--- src/rtl/sync_fifo_param_if.sv ---
// -----------------------------------------------------------------------------
// sync_fifo_param_if
// Bundles the producer/consumer side of sync_fifo_param.
//   slave  : the FIFO. It takes wr_en/d_in/rd_en and drives data, flags,
//            handshake pulses and occupancy.
//   master : the block that uses the FIFO (the opposite directions).
// Signals:
//   wr_en, d_in      write request and data
//   rd_en            read request
//   d_out            registered read data (1-cycle latency)
//   full, empty, almost_full, almost_empty   registered status flags
//   wr_ack, wr_err, rd_ack, rd_err           previous-cycle request outcome
//   data_count       registered occupancy (0..DEPTH)
//   next_data_count  occupancy after the coming clock edge
// -----------------------------------------------------------------------------
interface sync_fifo_param_if #(
  parameter int DATA_W = 32,
  parameter int DEPTH  = 8
);
  localparam int CW = $clog2(DEPTH) + 1;

  logic              wr_en;
  logic [DATA_W-1:0] d_in;
  logic              rd_en;
  logic [DATA_W-1:0] d_out;
  logic              full;
  logic              empty;
  logic              almost_full;
  logic              almost_empty;
  logic              wr_ack;
  logic              wr_err;
  logic              rd_ack;
  logic              rd_err;
  logic [CW-1:0]     data_count;
  logic [CW-1:0]     next_data_count;

  modport slave (
    input  wr_en, d_in, rd_en,
    output d_out, full, empty, almost_full, almost_empty,
           wr_ack, wr_err, rd_ack, rd_err, data_count, next_data_count
  );

  modport master (
    output wr_en, d_in, rd_en,
    input  d_out, full, empty, almost_full, almost_empty,
           wr_ack, wr_err, rd_ack, rd_err, data_count, next_data_count
  );
endinterface

--- src/rtl/sync_fifo_param.sv ---
// -----------------------------------------------------------------------------
// sync_fifo_param
// Single-clock FIFO with configurable width and depth, programmable
// almost-full/almost-empty thresholds and well-defined simultaneous
// read/write behaviour at both full and empty.
// Ports:
//   clk    rising-edge clock
//   reset  synchronous, active-high; clears pointers, count, d_out, flags and
//          handshake pulses (the storage array itself is left untouched)
//   bus    sync_fifo_param_if.slave, see the interface for signal meanings
// Parameters:
//   DATA_W    word width
//   DEPTH     number of entries, power of two, >= 2
//   AF_LEVEL  almost_full when count >= AF_LEVEL
//   AE_LEVEL  almost_empty when count <= AE_LEVEL
// -----------------------------------------------------------------------------
module sync_fifo_param #(
  parameter int DATA_W   = 32,
  parameter int DEPTH    = 8,
  parameter int AF_LEVEL = DEPTH - 2,
  parameter int AE_LEVEL = 2
) (
  input  logic                clk,
  input  logic                reset,
  sync_fifo_param_if.slave    bus
);

  localparam int AW = $clog2(DEPTH);
  localparam int CW = AW + 1;

  logic [DATA_W-1:0] mem_q [DEPTH];
  logic [AW-1:0]     wr_ptr_q, rd_ptr_q;
  logic [CW-1:0]     count_q, count_d;
  logic [DATA_W-1:0] d_out_q;
  logic              full_q, empty_q, almost_full_q, almost_empty_q;
  logic              wr_ack_q, wr_err_q, rd_ack_q, rd_err_q;
  logic              wr_accept, rd_accept;

  // A write into a full FIFO is still accepted when a read frees the slot on
  // the same edge; a read from an empty FIFO is never bypassed from d_in.
  always_comb begin
    wr_accept = bus.wr_en && ((count_q != CW'(DEPTH)) || bus.rd_en);
    rd_accept = bus.rd_en && (count_q != '0);
    count_d   = count_q;
    if (wr_accept) count_d = count_d + CW'(1);
    if (rd_accept) count_d = count_d - CW'(1);
  end

  // NOTE: the storage array has no reset; it is never read before a write has
  // filled the addressed slot, so clearing it would only add reset fan-out.
  always_ff @(posedge clk) begin
    if (!reset && wr_accept) begin
      mem_q[wr_ptr_q] <= bus.d_in;
    end
  end

  // NOTE: non-blocking assignments make d_out sample the pre-edge contents of
  // mem_q, so a full-FIFO read+write to the same slot returns the old word.
  always_ff @(posedge clk) begin
    if (reset) begin
      wr_ptr_q       <= '0;
      rd_ptr_q       <= '0;
      count_q        <= '0;
      d_out_q        <= '0;
      full_q         <= 1'b0;
      empty_q        <= 1'b1;
      almost_full_q  <= 1'b0;
      almost_empty_q <= 1'b1;
      wr_ack_q       <= 1'b0;
      wr_err_q       <= 1'b0;
      rd_ack_q       <= 1'b0;
      rd_err_q       <= 1'b0;
    end else begin
      if (wr_accept) wr_ptr_q <= wr_ptr_q + AW'(1);
      if (rd_accept) begin
        rd_ptr_q <= rd_ptr_q + AW'(1);
        d_out_q  <= mem_q[rd_ptr_q];
      end
      count_q        <= count_d;
      // Flags decode the next count so they line up with data_count.
      full_q         <= (count_d == CW'(DEPTH));
      empty_q        <= (count_d == '0);
      almost_full_q  <= (count_d >= CW'(AF_LEVEL));
      almost_empty_q <= (count_d <= CW'(AE_LEVEL));
      wr_ack_q       <= wr_accept;
      wr_err_q       <= bus.wr_en && !wr_accept;
      rd_ack_q       <= rd_accept;
      rd_err_q       <= bus.rd_en && !rd_accept;
    end
  end

  assign bus.d_out           = d_out_q;
  assign bus.full            = full_q;
  assign bus.empty           = empty_q;
  assign bus.almost_full     = almost_full_q;
  assign bus.almost_empty    = almost_empty_q;
  assign bus.wr_ack          = wr_ack_q;
  assign bus.wr_err          = wr_err_q;
  assign bus.rd_ack          = rd_ack_q;
  assign bus.rd_err          = rd_err_q;
  assign bus.data_count      = count_q;
  assign bus.next_data_count = count_d;

endmodule

--- src/flat_wrapper.sv ---
// flat-port wrapper written by rule: the top's interface ports become plain ports
module sync_fifo_param_flat 
#(
  parameter int DATA_W   = 32,
  parameter int DEPTH    = 8,
  parameter int AF_LEVEL = DEPTH - 2,
  parameter int AE_LEVEL = 2
)
  (clk, reset, bus_wr_en, bus_d_in, bus_rd_en, bus_d_out, bus_full, bus_empty, bus_almost_full, bus_almost_empty, bus_wr_ack, bus_wr_err, bus_rd_ack, bus_rd_err, bus_data_count, bus_next_data_count);
  sync_fifo_param_if #(.DATA_W(DATA_W), .DEPTH(DEPTH)) bus_i ();
  input  logic clk;
  input  logic reset;
  input wire logic [$bits(bus_i.wr_en)-1:0] bus_wr_en;
  input wire logic [$bits(bus_i.d_in)-1:0] bus_d_in;
  input wire logic [$bits(bus_i.rd_en)-1:0] bus_rd_en;
  output wire logic [$bits(bus_i.d_out)-1:0] bus_d_out;
  output wire logic [$bits(bus_i.full)-1:0] bus_full;
  output wire logic [$bits(bus_i.empty)-1:0] bus_empty;
  output wire logic [$bits(bus_i.almost_full)-1:0] bus_almost_full;
  output wire logic [$bits(bus_i.almost_empty)-1:0] bus_almost_empty;
  output wire logic [$bits(bus_i.wr_ack)-1:0] bus_wr_ack;
  output wire logic [$bits(bus_i.wr_err)-1:0] bus_wr_err;
  output wire logic [$bits(bus_i.rd_ack)-1:0] bus_rd_ack;
  output wire logic [$bits(bus_i.rd_err)-1:0] bus_rd_err;
  output wire logic [$bits(bus_i.data_count)-1:0] bus_data_count;
  output wire logic [$bits(bus_i.next_data_count)-1:0] bus_next_data_count;
  assign bus_i.wr_en = bus_wr_en;
  assign bus_i.d_in = bus_d_in;
  assign bus_i.rd_en = bus_rd_en;
  assign bus_d_out = bus_i.d_out;
  assign bus_full = bus_i.full;
  assign bus_empty = bus_i.empty;
  assign bus_almost_full = bus_i.almost_full;
  assign bus_almost_empty = bus_i.almost_empty;
  assign bus_wr_ack = bus_i.wr_ack;
  assign bus_wr_err = bus_i.wr_err;
  assign bus_rd_ack = bus_i.rd_ack;
  assign bus_rd_err = bus_i.rd_err;
  assign bus_data_count = bus_i.data_count;
  assign bus_next_data_count = bus_i.next_data_count;
  sync_fifo_param #(.DATA_W(DATA_W), .DEPTH(DEPTH), .AF_LEVEL(AF_LEVEL), .AE_LEVEL(AE_LEVEL)) u_core (.clk(clk), .reset(reset), .bus(bus_i));
endmodule
--- config.mk ---
export PLATFORM = ihp-sg13g2
export DESIGN_NAME = sync_fifo_param_flat
export DESIGN_NICKNAME = d
export VERILOG_FILES = /design/src/rtl/sync_fifo_param_if.sv /design/src/rtl/sync_fifo_param.sv /design/src/flat_wrapper.sv
export SDC_FILE = /design/constraint.sdc
export NUM_CORES = 1
export LEC_CHECK = 0
export BUFFER_PORTS_ARGS = -buffer_cell sg13g2_buf_1
export CORE_UTILIZATION = 41
export CTS_CLUSTER_SIZE = 5
export DETAILED_ROUTE_END_ITERATION = 6
export GPL_ROUTABILITY_DRIVEN = 0
export SYNTH_ARGS = -nofsm -noshare
export SYNTH_HDL_FRONTEND = slang
export SYNTH_SLANG_ARGS = --single-unit
--- constraint.sdc ---
create_clock -name clk -period 1.4 [get_ports clk]
set_input_delay 0.28 -clock clk [delete_from_list [all_inputs] [get_ports clk]]
set_output_delay 0.28 -clock clk [all_outputs]
set_load 0.01 [all_outputs]
After elaboration in Yosys (flattened, before gate mapping)
Memories as Yosys holds them, arrays and structs flattened. A register that Yosys moved wholly into a read port is not among the register bits.
Cells that the tools add are included.
{ "word_totals": {"ramBits": 256, "reg_bits": 18, "mem_count": 1, "elab_cells": 35} }
{ "mem_list": {"columns": ["name", "depth", "width", "rd", "rd_ports_with_merged_regs", "wr", "line", "text"], "rows": [
  ["u_core.mem_q", 8, 32, 1, 1, 1, "sync_fifo_param.sv:31", "logic [DATA_W-1:0] mem_q [DEPTH];"]
]} }
{ "op_classes": {"n_reduce_logical": 11, "mux": 4, "addsub": 4, "n_eq_ne": 2, "order_cmp": 2} }
{ "ops": {"columns": ["cell", "n"], "rows": [
  ["$mux W4", 2],
  ["$add A3 B1 Y3 const B", 2],
  ["$logic_and A1 B1 Y1", 5],
  ["$add A4 B1 Y4 const B", 1],
  ["$eq A4 B4 Y1 const B", 1],
  ["$ge A4 B3 Y1 const B", 1],
  ["$le A4 B2 Y1 const B", 1],
  ["$logic_not A4 Y1", 1],
  ["$ne A4 B4 Y1 const B", 1],
  ["$reduce_bool A4 Y1", 1],
  ["$sub A4 B1 Y4 const B", 1],
  ["$logic_not A1 Y1", 3],
  ["$mux W1", 2],
  ["$logic_or A1 B1 Y1", 1]
]} }

Longest topological paths before layout
Gate-level depths: netlist (run 1).
{ "logic_depth": {"ltp_word": 7, "depth_mapped": 8, "depth_no_buf": 4} }

Least setup slack after synthesis (run 1)
No wires, ideal clock.
{ "synth_path": {"path_kind": "input -> register", "startpoint": "input port bus_rd_en", "endpoint": "memory u_core.mem_q[1][10]", "setup_time_ps": 122, "n_path_buf": 3, "stages": 7, "arrival_ps": 1158, "path_slack_ps": 120, "path_cell_list": "buf_8 > nor2_2 > and3_1 > buf_4 > nor4_2 > buf_8 > mux2_1"} }
{ "synth_via": {"elab_chain_cells": 5} }
{ "synth_lines": {"columns": ["element", "line", "text"], "rows": [
  ["start, declared", "flat_wrapper.sv:15", "input wire logic [$bits(bus_i.rd_en)-1:0] bus_rd_en;"],
  ["$logic_or A1 B1 Y1", "sync_fifo_param.sv:42", "wr_accept = bus.wr_en && ((count_q != CW'(DEPTH)) || bus.rd_en);"],
  ["$logic_and A1 B1 Y1", "sync_fifo_param.sv:42", null],
  ["$logic_and A1 B1 Y1", "sync_fifo_param.sv:52", "if (!reset && wr_accept) begin"],
  ["$mux W1", "sync_fifo_param.sv:52", null],
  ["$mux W1 (implied by the code)", "sync_fifo_param.sv:53", "mem_q[wr_ptr_q] <= bus.d_in;"],
  ["end, declared", "sync_fifo_param.sv:31", null]
]} }
No other way between the ends.

Worst setup path after layout (run 1)
{ "layout_path": {"startpoint": "register u_core.count_q[3] (netlist: u_core.bus.data_count[3])", "endpoint": "output port bus_next_data_count[3]"} }
{ "layout_via": {"elab_chain_cells": 6, "word_cells_on_any_way": 9} }
{ "layout_lines": {"columns": ["element", "line", "text"], "rows": [
  ["start, declared", "sync_fifo_param.sv:33", "logic [CW-1:0] count_q, count_d;"],
  ["start signal, assigned", "sync_fifo_param.sv:79", "count_q <= count_d;"],
  ["branches (longest 5 deep; another with $add A4 B1 Y4)", null, null],
  ["$mux W4 (*)", "sync_fifo_param.sv:46", "if (rd_accept) count_d = count_d - CW'(1);"],
  ["end, declared", "flat_wrapper.sv:26", "output wire logic [$bits(bus_i.next_data_count)-1:0] bus_next_data_count;"]
]} }
Mark *: on every way between the ends.

==> qor.yml, run 1 <==
final_layout:
  antenna_cells: 0
  final_common_cell: "mux2_1"
  final.fill_count: 3134
  finalNonFillerCells: 1559
  layout-drive-gt1-share_pct: 13.1
  nets: 1593
  syn_to_final_growth_pct: 29.3
  fin_util_pct: 54.1
  final_cell_mix: "mux2_1 (320), tiehi (306), dfrbpq_1 (302)"
  final_area_um2: 33300
clocking:
  cts.sinks: 306
  clk_path_buf_depth: 3
  insertion_delay_ps: 390
  cts_buffers: 79
  path_clk_slew_ps: 20
  cts_root_buf: "buf_8"
  cts_hold_buf: 0
  cts_tree: "done"
  h-tree-depth: 4
global_routing:
  grt_usage_pct: 7.57
  grt_pass1_vias: 9905
  grt_max_degree: 17
  antenna_found_initial: 0
  grt_overflow: 0
  grt_pass1_wl_um: 71700
power_and_ir_drop:
  ir_worst_vdd_mv: 9.27
  pwr-share-comb_pct: 6.7
  switching_share_pct: 16.0
  p_leak_uw: 2.03
  powerDensity_nw_per_um2: 812
  p_int_uw: 22700
  power_uw: 27000
  switchingPower_uw: 4320
  seq_power_share_pct: 50.3
  clockPowerShare_pct: 43.0
place:
  dpl_cell_area_um2: 29100
  dp.final_hpwl_um: 33400
  place_inst: 1450
  io_buffers: 83
min_path:
  hold_class: "in2reg"
  worstHoldPathCells: 2
floorplanning:
  floorplan.initialDensity_pct: 41.9
  fp.dieW_um: 285
  top_level_ports: 84
  tap_cells: 0
  die_area_um2: 81500
  die-height_um: 285
  rows: 65
  core_area_um2: 61400
synthesis:
  synth.distinct_cells: 34
  synth_top_flop_cell: "dfrbpq_1"
  syn_area_um2: 25700
  synth-seq-cells: 306
  yosysSeqAreaShare_pct: 58.3
  netlist_instances: 1037
  synth-xor-area-share_pct: 0.169
  synth_mux_area_share_pct: 27.3
  yosys_warnings: 1
  synth_comb_area_leader: "multiplexers"
  synthSimpleGateAreaFrac_pct: 7.06
  syn_area_per_cell_um2: 24.8
  synth_compound_area_share_pct: 2.40
detailed_routing:
  via_per_inst: 5.59
  drtAntennaViolNets: 0
  detail_route.wirelength_um: 46400
  post_drt_wl_per_cell_um: 29.7
  drtIter0Drc: 292
  vias: 8712
  first_pass_iters: 4
  drc: 0
worst_setup_path:
  endpoint_kind: "output port"
  max_stage_delay_ps: 220
  crit_type: "reg2out"
  setup.worst_path.start_class: "register"
  path_common_cell: "buf_2"
  critPathMaxFanout: 6
  worstPathArrival_ps: 1240
  cp_cell_sequence: "buf_2, inv_1, nor4_2, a221oi_1, buf_2, buf_2"
  reg2regPathDepth: 8
  cpMaxStageDelayCell: "dfrbpq_1"
  worstPathRequired_ps: 1120
sta:
  slew-limit-headroom_pct: 89.5
  finalClockSkew_ps: 12.4
  timing.hold.ws_ps: 194
  fin_crit_ps: 1520
  drv_fanout: 1
  worst_slew_pin_slew_ps: 263
  drv_slew: 0
  setup_viol: 4
  period_share_pct: 108
  max_freq_mhz: 659
  rsz0062_at_grt: "true"
  hold_viol_final: 0
  layout_setup_ws_ps: -118
outcome:
  violations: "max-fanout violations, negative setup slack"
  status: "complete, but fails checks"
run:
  drv_cap: 0
[what timing repair did]
item | 4_1_cts | 5_1_grt
pin swaps | 7 | 13
gates resized for setup | 21 | 28
setup endpoints to repair | 5 | 24
hold endpoints to repair | 0 | 0
setup buffers | 21 | 9
[worst paths after layout]
| path | startpoint | slack, ps | endpoint |
|---|---|---|---|
| max | u_core.bus.data_count[3] | -120 | bus_next_data_count[3] |
| max reg2reg | u_core.bus.data_count[1] | 80 | u_core.bus.d_out[4] |
| min reg2reg | u_core.bus.d_out[6] | 300 | u_core.bus.d_out[6] |
| min | bus_d_in[22] | 190 | u_core.mem_q[3][22] |
[flip-flops by register name, indices dropped and copies added (netlist names)]
signal / flops
u_core.bus.d_out: 32
u_core.bus.empty: 1
u_core.bus.almost_empty: 1
u_core.bus.wr_ack: 1
u_core.bus.full: 1
u_core.bus.almost_full: 1
u_core.bus.data_count: 4
u_core.rd_ptr_q: 3
u_core.bus.wr_err: 1
u_core.bus.rd_err: 1
u_core.wr_ptr_q: 3
u_core.mem_q: 256
u_core.bus.rd_ack: 1
[layout make-up]
| type | instances | area (µm²) | area share (%) |
|---|---|---|---|
| Tie cell | 306 | 2220 | 6.68 |
| Clock buffer | 82 | 3680 | 11.1 |
| Inverter | 9 | 50.8 | 0.153 |
| Sequential cell | 306 | 15000 | 45.1 |
| Clock inverter | 1 | 5.44 | 0.0164 |
| Timing Repair Buffer | 246 | 2660 | 7.99 |
| Multi-Input combinational cell | 609 | 9650 | 29.0 |
[Yosys cell counts (all sizes together), types with 7 or more instances]
library cell  number  area share [%]
a21o              33             1.6
a21oi              9            0.34
buf              112             4.6
dfrbpq           306              58
inv                9            0.19
mux2             320              23
mux4              32             4.7
nand2              7            0.20
nand2b            10            0.35
nand4              7            0.30
nor2              78             2.2
nor2b             37             1.3
nor4              35             1.5
o21ai              8            0.28
[logic make-up (layout without fill, tap and decap cells)]
logic type / after synthesis / count (layout)
AOI/OAI and AO/OA: 53 / 53
xor gates and xnor gates: 3 / 3
buffers and inverters: 121 / 338
DFF: 306 / 306
muxes: 352 / 352
other: 1 / 306
and+or+nand+nor: 201 / 201
[per-stage QoR]
step                      setup WS, ps  TNS [ps]
final                             -118      -328
after global routing              -239      -844
after CTS                         -161      -588
after detailed placement          -222     -2150
after global placement            -239     -1190
after floorplan                    120         0
[per-layer routing]
layer	vias up	track usage, %	routed length [µm]
Metal5	-	0	0
Metal4	0	0.147	626
Metal3	73	13.1	21600
Metal2	3926	17.5	24100
Metal1	4713	-	-
[worst max-delay path, delay by kind of cell (launching register included)]
family	cells	cell delay, ps
flip-flops	1	220
buffers and inverters	4	430
AO/OA/AOI/OAI	1	70
AND/OR/NAND/NOR	1	140
[power groups by stage]
stage | Sequential (µW) | Combinational (µW) | Clock [µW]
after floorplan | 13500 | 1400 | 0
after global placement | 13600 | 1720 | 0
after detailed placement | 13700 | 1750 | 0
after CTS | 13600 | 1780 | 11700
after global routing | 13700 | 1980 | 12100
final | 13600 | 1800 | 11600
(Power assumes the default switching activity.)
==> inputs of run 2 (changes only) <==
--- a/config.mk
+++ b/config.mk
@@ -6,10 +6,12 @@
 export NUM_CORES = 1
 export LEC_CHECK = 0
 export BUFFER_PORTS_ARGS = -buffer_cell sg13g2_buf_1
+export CORE_MARGIN = 20
 export CORE_UTILIZATION = 41
 export CTS_CLUSTER_SIZE = 5
 export DETAILED_ROUTE_END_ITERATION = 6
 export GPL_ROUTABILITY_DRIVEN = 0
+export PLACE_DENSITY_LB_ADDON = 0.15
 export SYNTH_ARGS = -nofsm -noshare
 export SYNTH_HDL_FRONTEND = slang
 export SYNTH_SLANG_ARGS = --single-unit
==> qor.yml, run 2 (synthesis gave the netlist of run 1 again) <==
worst_setup_path:
  r2r-start: "u_core.bus.data_count[0]"
  setup.worst_path.start_class: "register"
  startpoint: "u_core.bus.data_count[3]"
  r2r-end: "u_core.bus.full"
  worstPathRequired_ps: 1120  # about the same
  crit_type: "reg2out"
  reg2regPathDepth: 9  # +1
  r2r_slack_ps: 70  # about the same
  critPathMaxFanout: 3  # -3
  worstPathArrival_ps: 1210  # -30 ps
  endpoint_kind: "output port"
global_routing:
  grt_max_degree: 17  # unchanged
  grt_overflow: 0  # unchanged
  antenna_found_initial: 0  # unchanged
  grt_usage_pct: 7.16  # -0.42 points
  grt_pass1_wl_um: 70100  # -2.1%
  grt_pass1_vias: 9729  # -1.8%
floorplanning:
  core_area_um2: 61400  # unchanged
  tap_cells: 0  # unchanged
  rows: 65  # unchanged
  fp.dieW_um: 290  # +1.8%
  die_area_um2: 84400  # +3.5%
  floorplan.initialDensity_pct: 41.9  # unchanged
  die-height_um: 290  # +1.8%
  top_level_ports: 84  # unchanged
sta:
  drv_slew: 0  # unchanged
  setup_viol: 4  # unchanged
  max_freq_mhz: 673  # +2.1%
  hold_viol_final: 0  # unchanged
  drv_fanout: 1  # unchanged
  rsz0062_at_grt: "true"
  worst_slew_pin_slew_ps: 257  # -5.86 ps
  slew-limit-headroom_pct: 89.7  # +0.23 points
  fin_crit_ps: 1490  # -31.7 ps
  period_share_pct: 106  # -2.3 points
  timing.hold.ws_ps: 188  # -6.33 ps
  finalClockSkew_ps: 5.10  # -7.30 ps
  layout_setup_ws_ps: -86.0  # +31.7 ps
final_layout:
  final_area_um2: 33200  # -0.19%
  final_cell_mix: "mux2_1 (320), tiehi (306), dfrbpq_1 (302)"
  nets: 1595  # +0.13%
  final.fill_count: 3165  # +0.99%
  largest_reg_flops: 256  # unchanged
  regMostFlops: "u_core.mem_q"
  syn_to_final_growth_pct: 29.0
  finalNonFillerCells: 1561  # +0.13%
  layout-drive-gt1-share_pct: 12.9  # -0.14 points
  final_common_cell: "mux2_1"
  antenna_cells: 0  # unchanged
place:
  io_buffers: 83  # unchanged
  place_inst: 1446  # -0.28%
  dp.final_hpwl_um: 32600  # -2.5%
  dpl_cell_area_um2: 29000  # -0.22%
detailed_routing:
  drc: 0  # unchanged
  drtAntennaViolNets: 0  # unchanged
  detail_route.wirelength_um: 45700  # -1.4%
  post_drt_wl_per_cell_um: 29.3  # -1.5%
  drtIter0Drc: 311  # +6.5%
  first_pass_iters: 4  # unchanged
  via_per_inst: 5.53  # -1.0%
  vias: 8632  # -0.92%
min_path:
  hp-start: "bus_d_in[8]"
  min_to: "u_core.mem_q[3][8]"
  worstHoldPathCells: 2  # unchanged
  hold_class: "in2reg"
clocking:
  path_clk_slew_ps: 20  # about the same
  cts_root_buf: "buf_8"
  cts.sinks: 306  # unchanged
  h-tree-depth: 4  # unchanged
  cts_buffers: 79  # unchanged
  clk_path_buf_depth: 3  # unchanged
  cts_tree: "done"
  insertion_delay_ps: 390  # about the same
run:
  drv_cap: 0  # unchanged
power_and_ir_drop:
  powerDensity_nw_per_um2: 813  # about the same
  ir_worst_vdd_mv: 6.64  # -28%
  p_leak_uw: 2.03  # +0.13%
outcome:
  violations: "max-fanout violations, negative setup slack"
  status: "complete, but fails checks"
run 2: changes by cell type in the layout (fill, tap and decap cells not counted), sizes merged:
cell / before / now
buf: 328 / 330
run 2: worst max-delay path by stage:
stage,depth (start not counted),to
after global placement,7,u_core.bus.d_out[27]
after detailed placement,7,u_core.bus.d_out[27]
final,5,bus_next_data_count[0]
after floorplan,7,u_core.mem_q[1][10]
after CTS,5,bus_next_data_count[0]
after global routing,5,bus_next_data_count[0]
run 2: area by class of cell:
cell class / count / area (µm²) / share of cell area [%]
sequential: 306 / 15000 / 45.2
multi-input combinational: 609 / 9610 / 28.9
clock buffer: 82 / 3680 / 11.1
timing repair buffer: 248 / 2640 / 7.94
tie: 306 / 2220 / 6.69
inverter: 9 / 52.6 / 0.159
clock inverter: 1 / 5.44 / 0.0164
run 2: power breakdown:
| group | total [µW] | switching, µW | internal (µW) |
|---|---|---|---|
| registers | 13600 | 339 | 13200 |
| logic | 1780 | 697 | 1080 |
| clock network | 11600 | 3250 | 8380 |
run 2: timing repair:
item	CTS	global route
setup buffers	30	12
hold buffers	0	0
pin swaps	9	12
resized for setup	31	13
setup endpoints to repair	4	66
run 2: per-layer routing:
| metal | vias to the layer above | wire length [µm] | GRT usage (%) |
|---|---|---|---|
| Metal1 | 4708 | - | - |
| Metal2 | 3840 | 23400 | 16.4 |
| Metal3 | 82 | 21800 | 12.6 |
| Metal4 | 2 | 558 | 0 |
| Metal5 | - | 2 | 0 |
run 2: stage by stage:
| step | power (µW) | setup slack, ps | TNS (ps) | utilization (%) |
|---|---|---|---|---|
| floorplan | 14900 | 120 | 0 | - |
| CTS | 27100 | -124 | -577 | 53.8 |
| finish | 27000 | -86.0 | -227 | 54.0 |
| global route | 27700 | -185 | -647 | 54.0 |
| global placement | 15400 | -25.2 | -31.0 | 47.2 |
| detailed placement | 15400 | -48.0 | -90.8 | 47.2 |
run 2: critical path: stages (launching register included):
cell and delay [ps]:
dfrbpq_2 180, buf_8 80, or3_1 170, a221oi_1 230
inv_1 70, buf_2 90
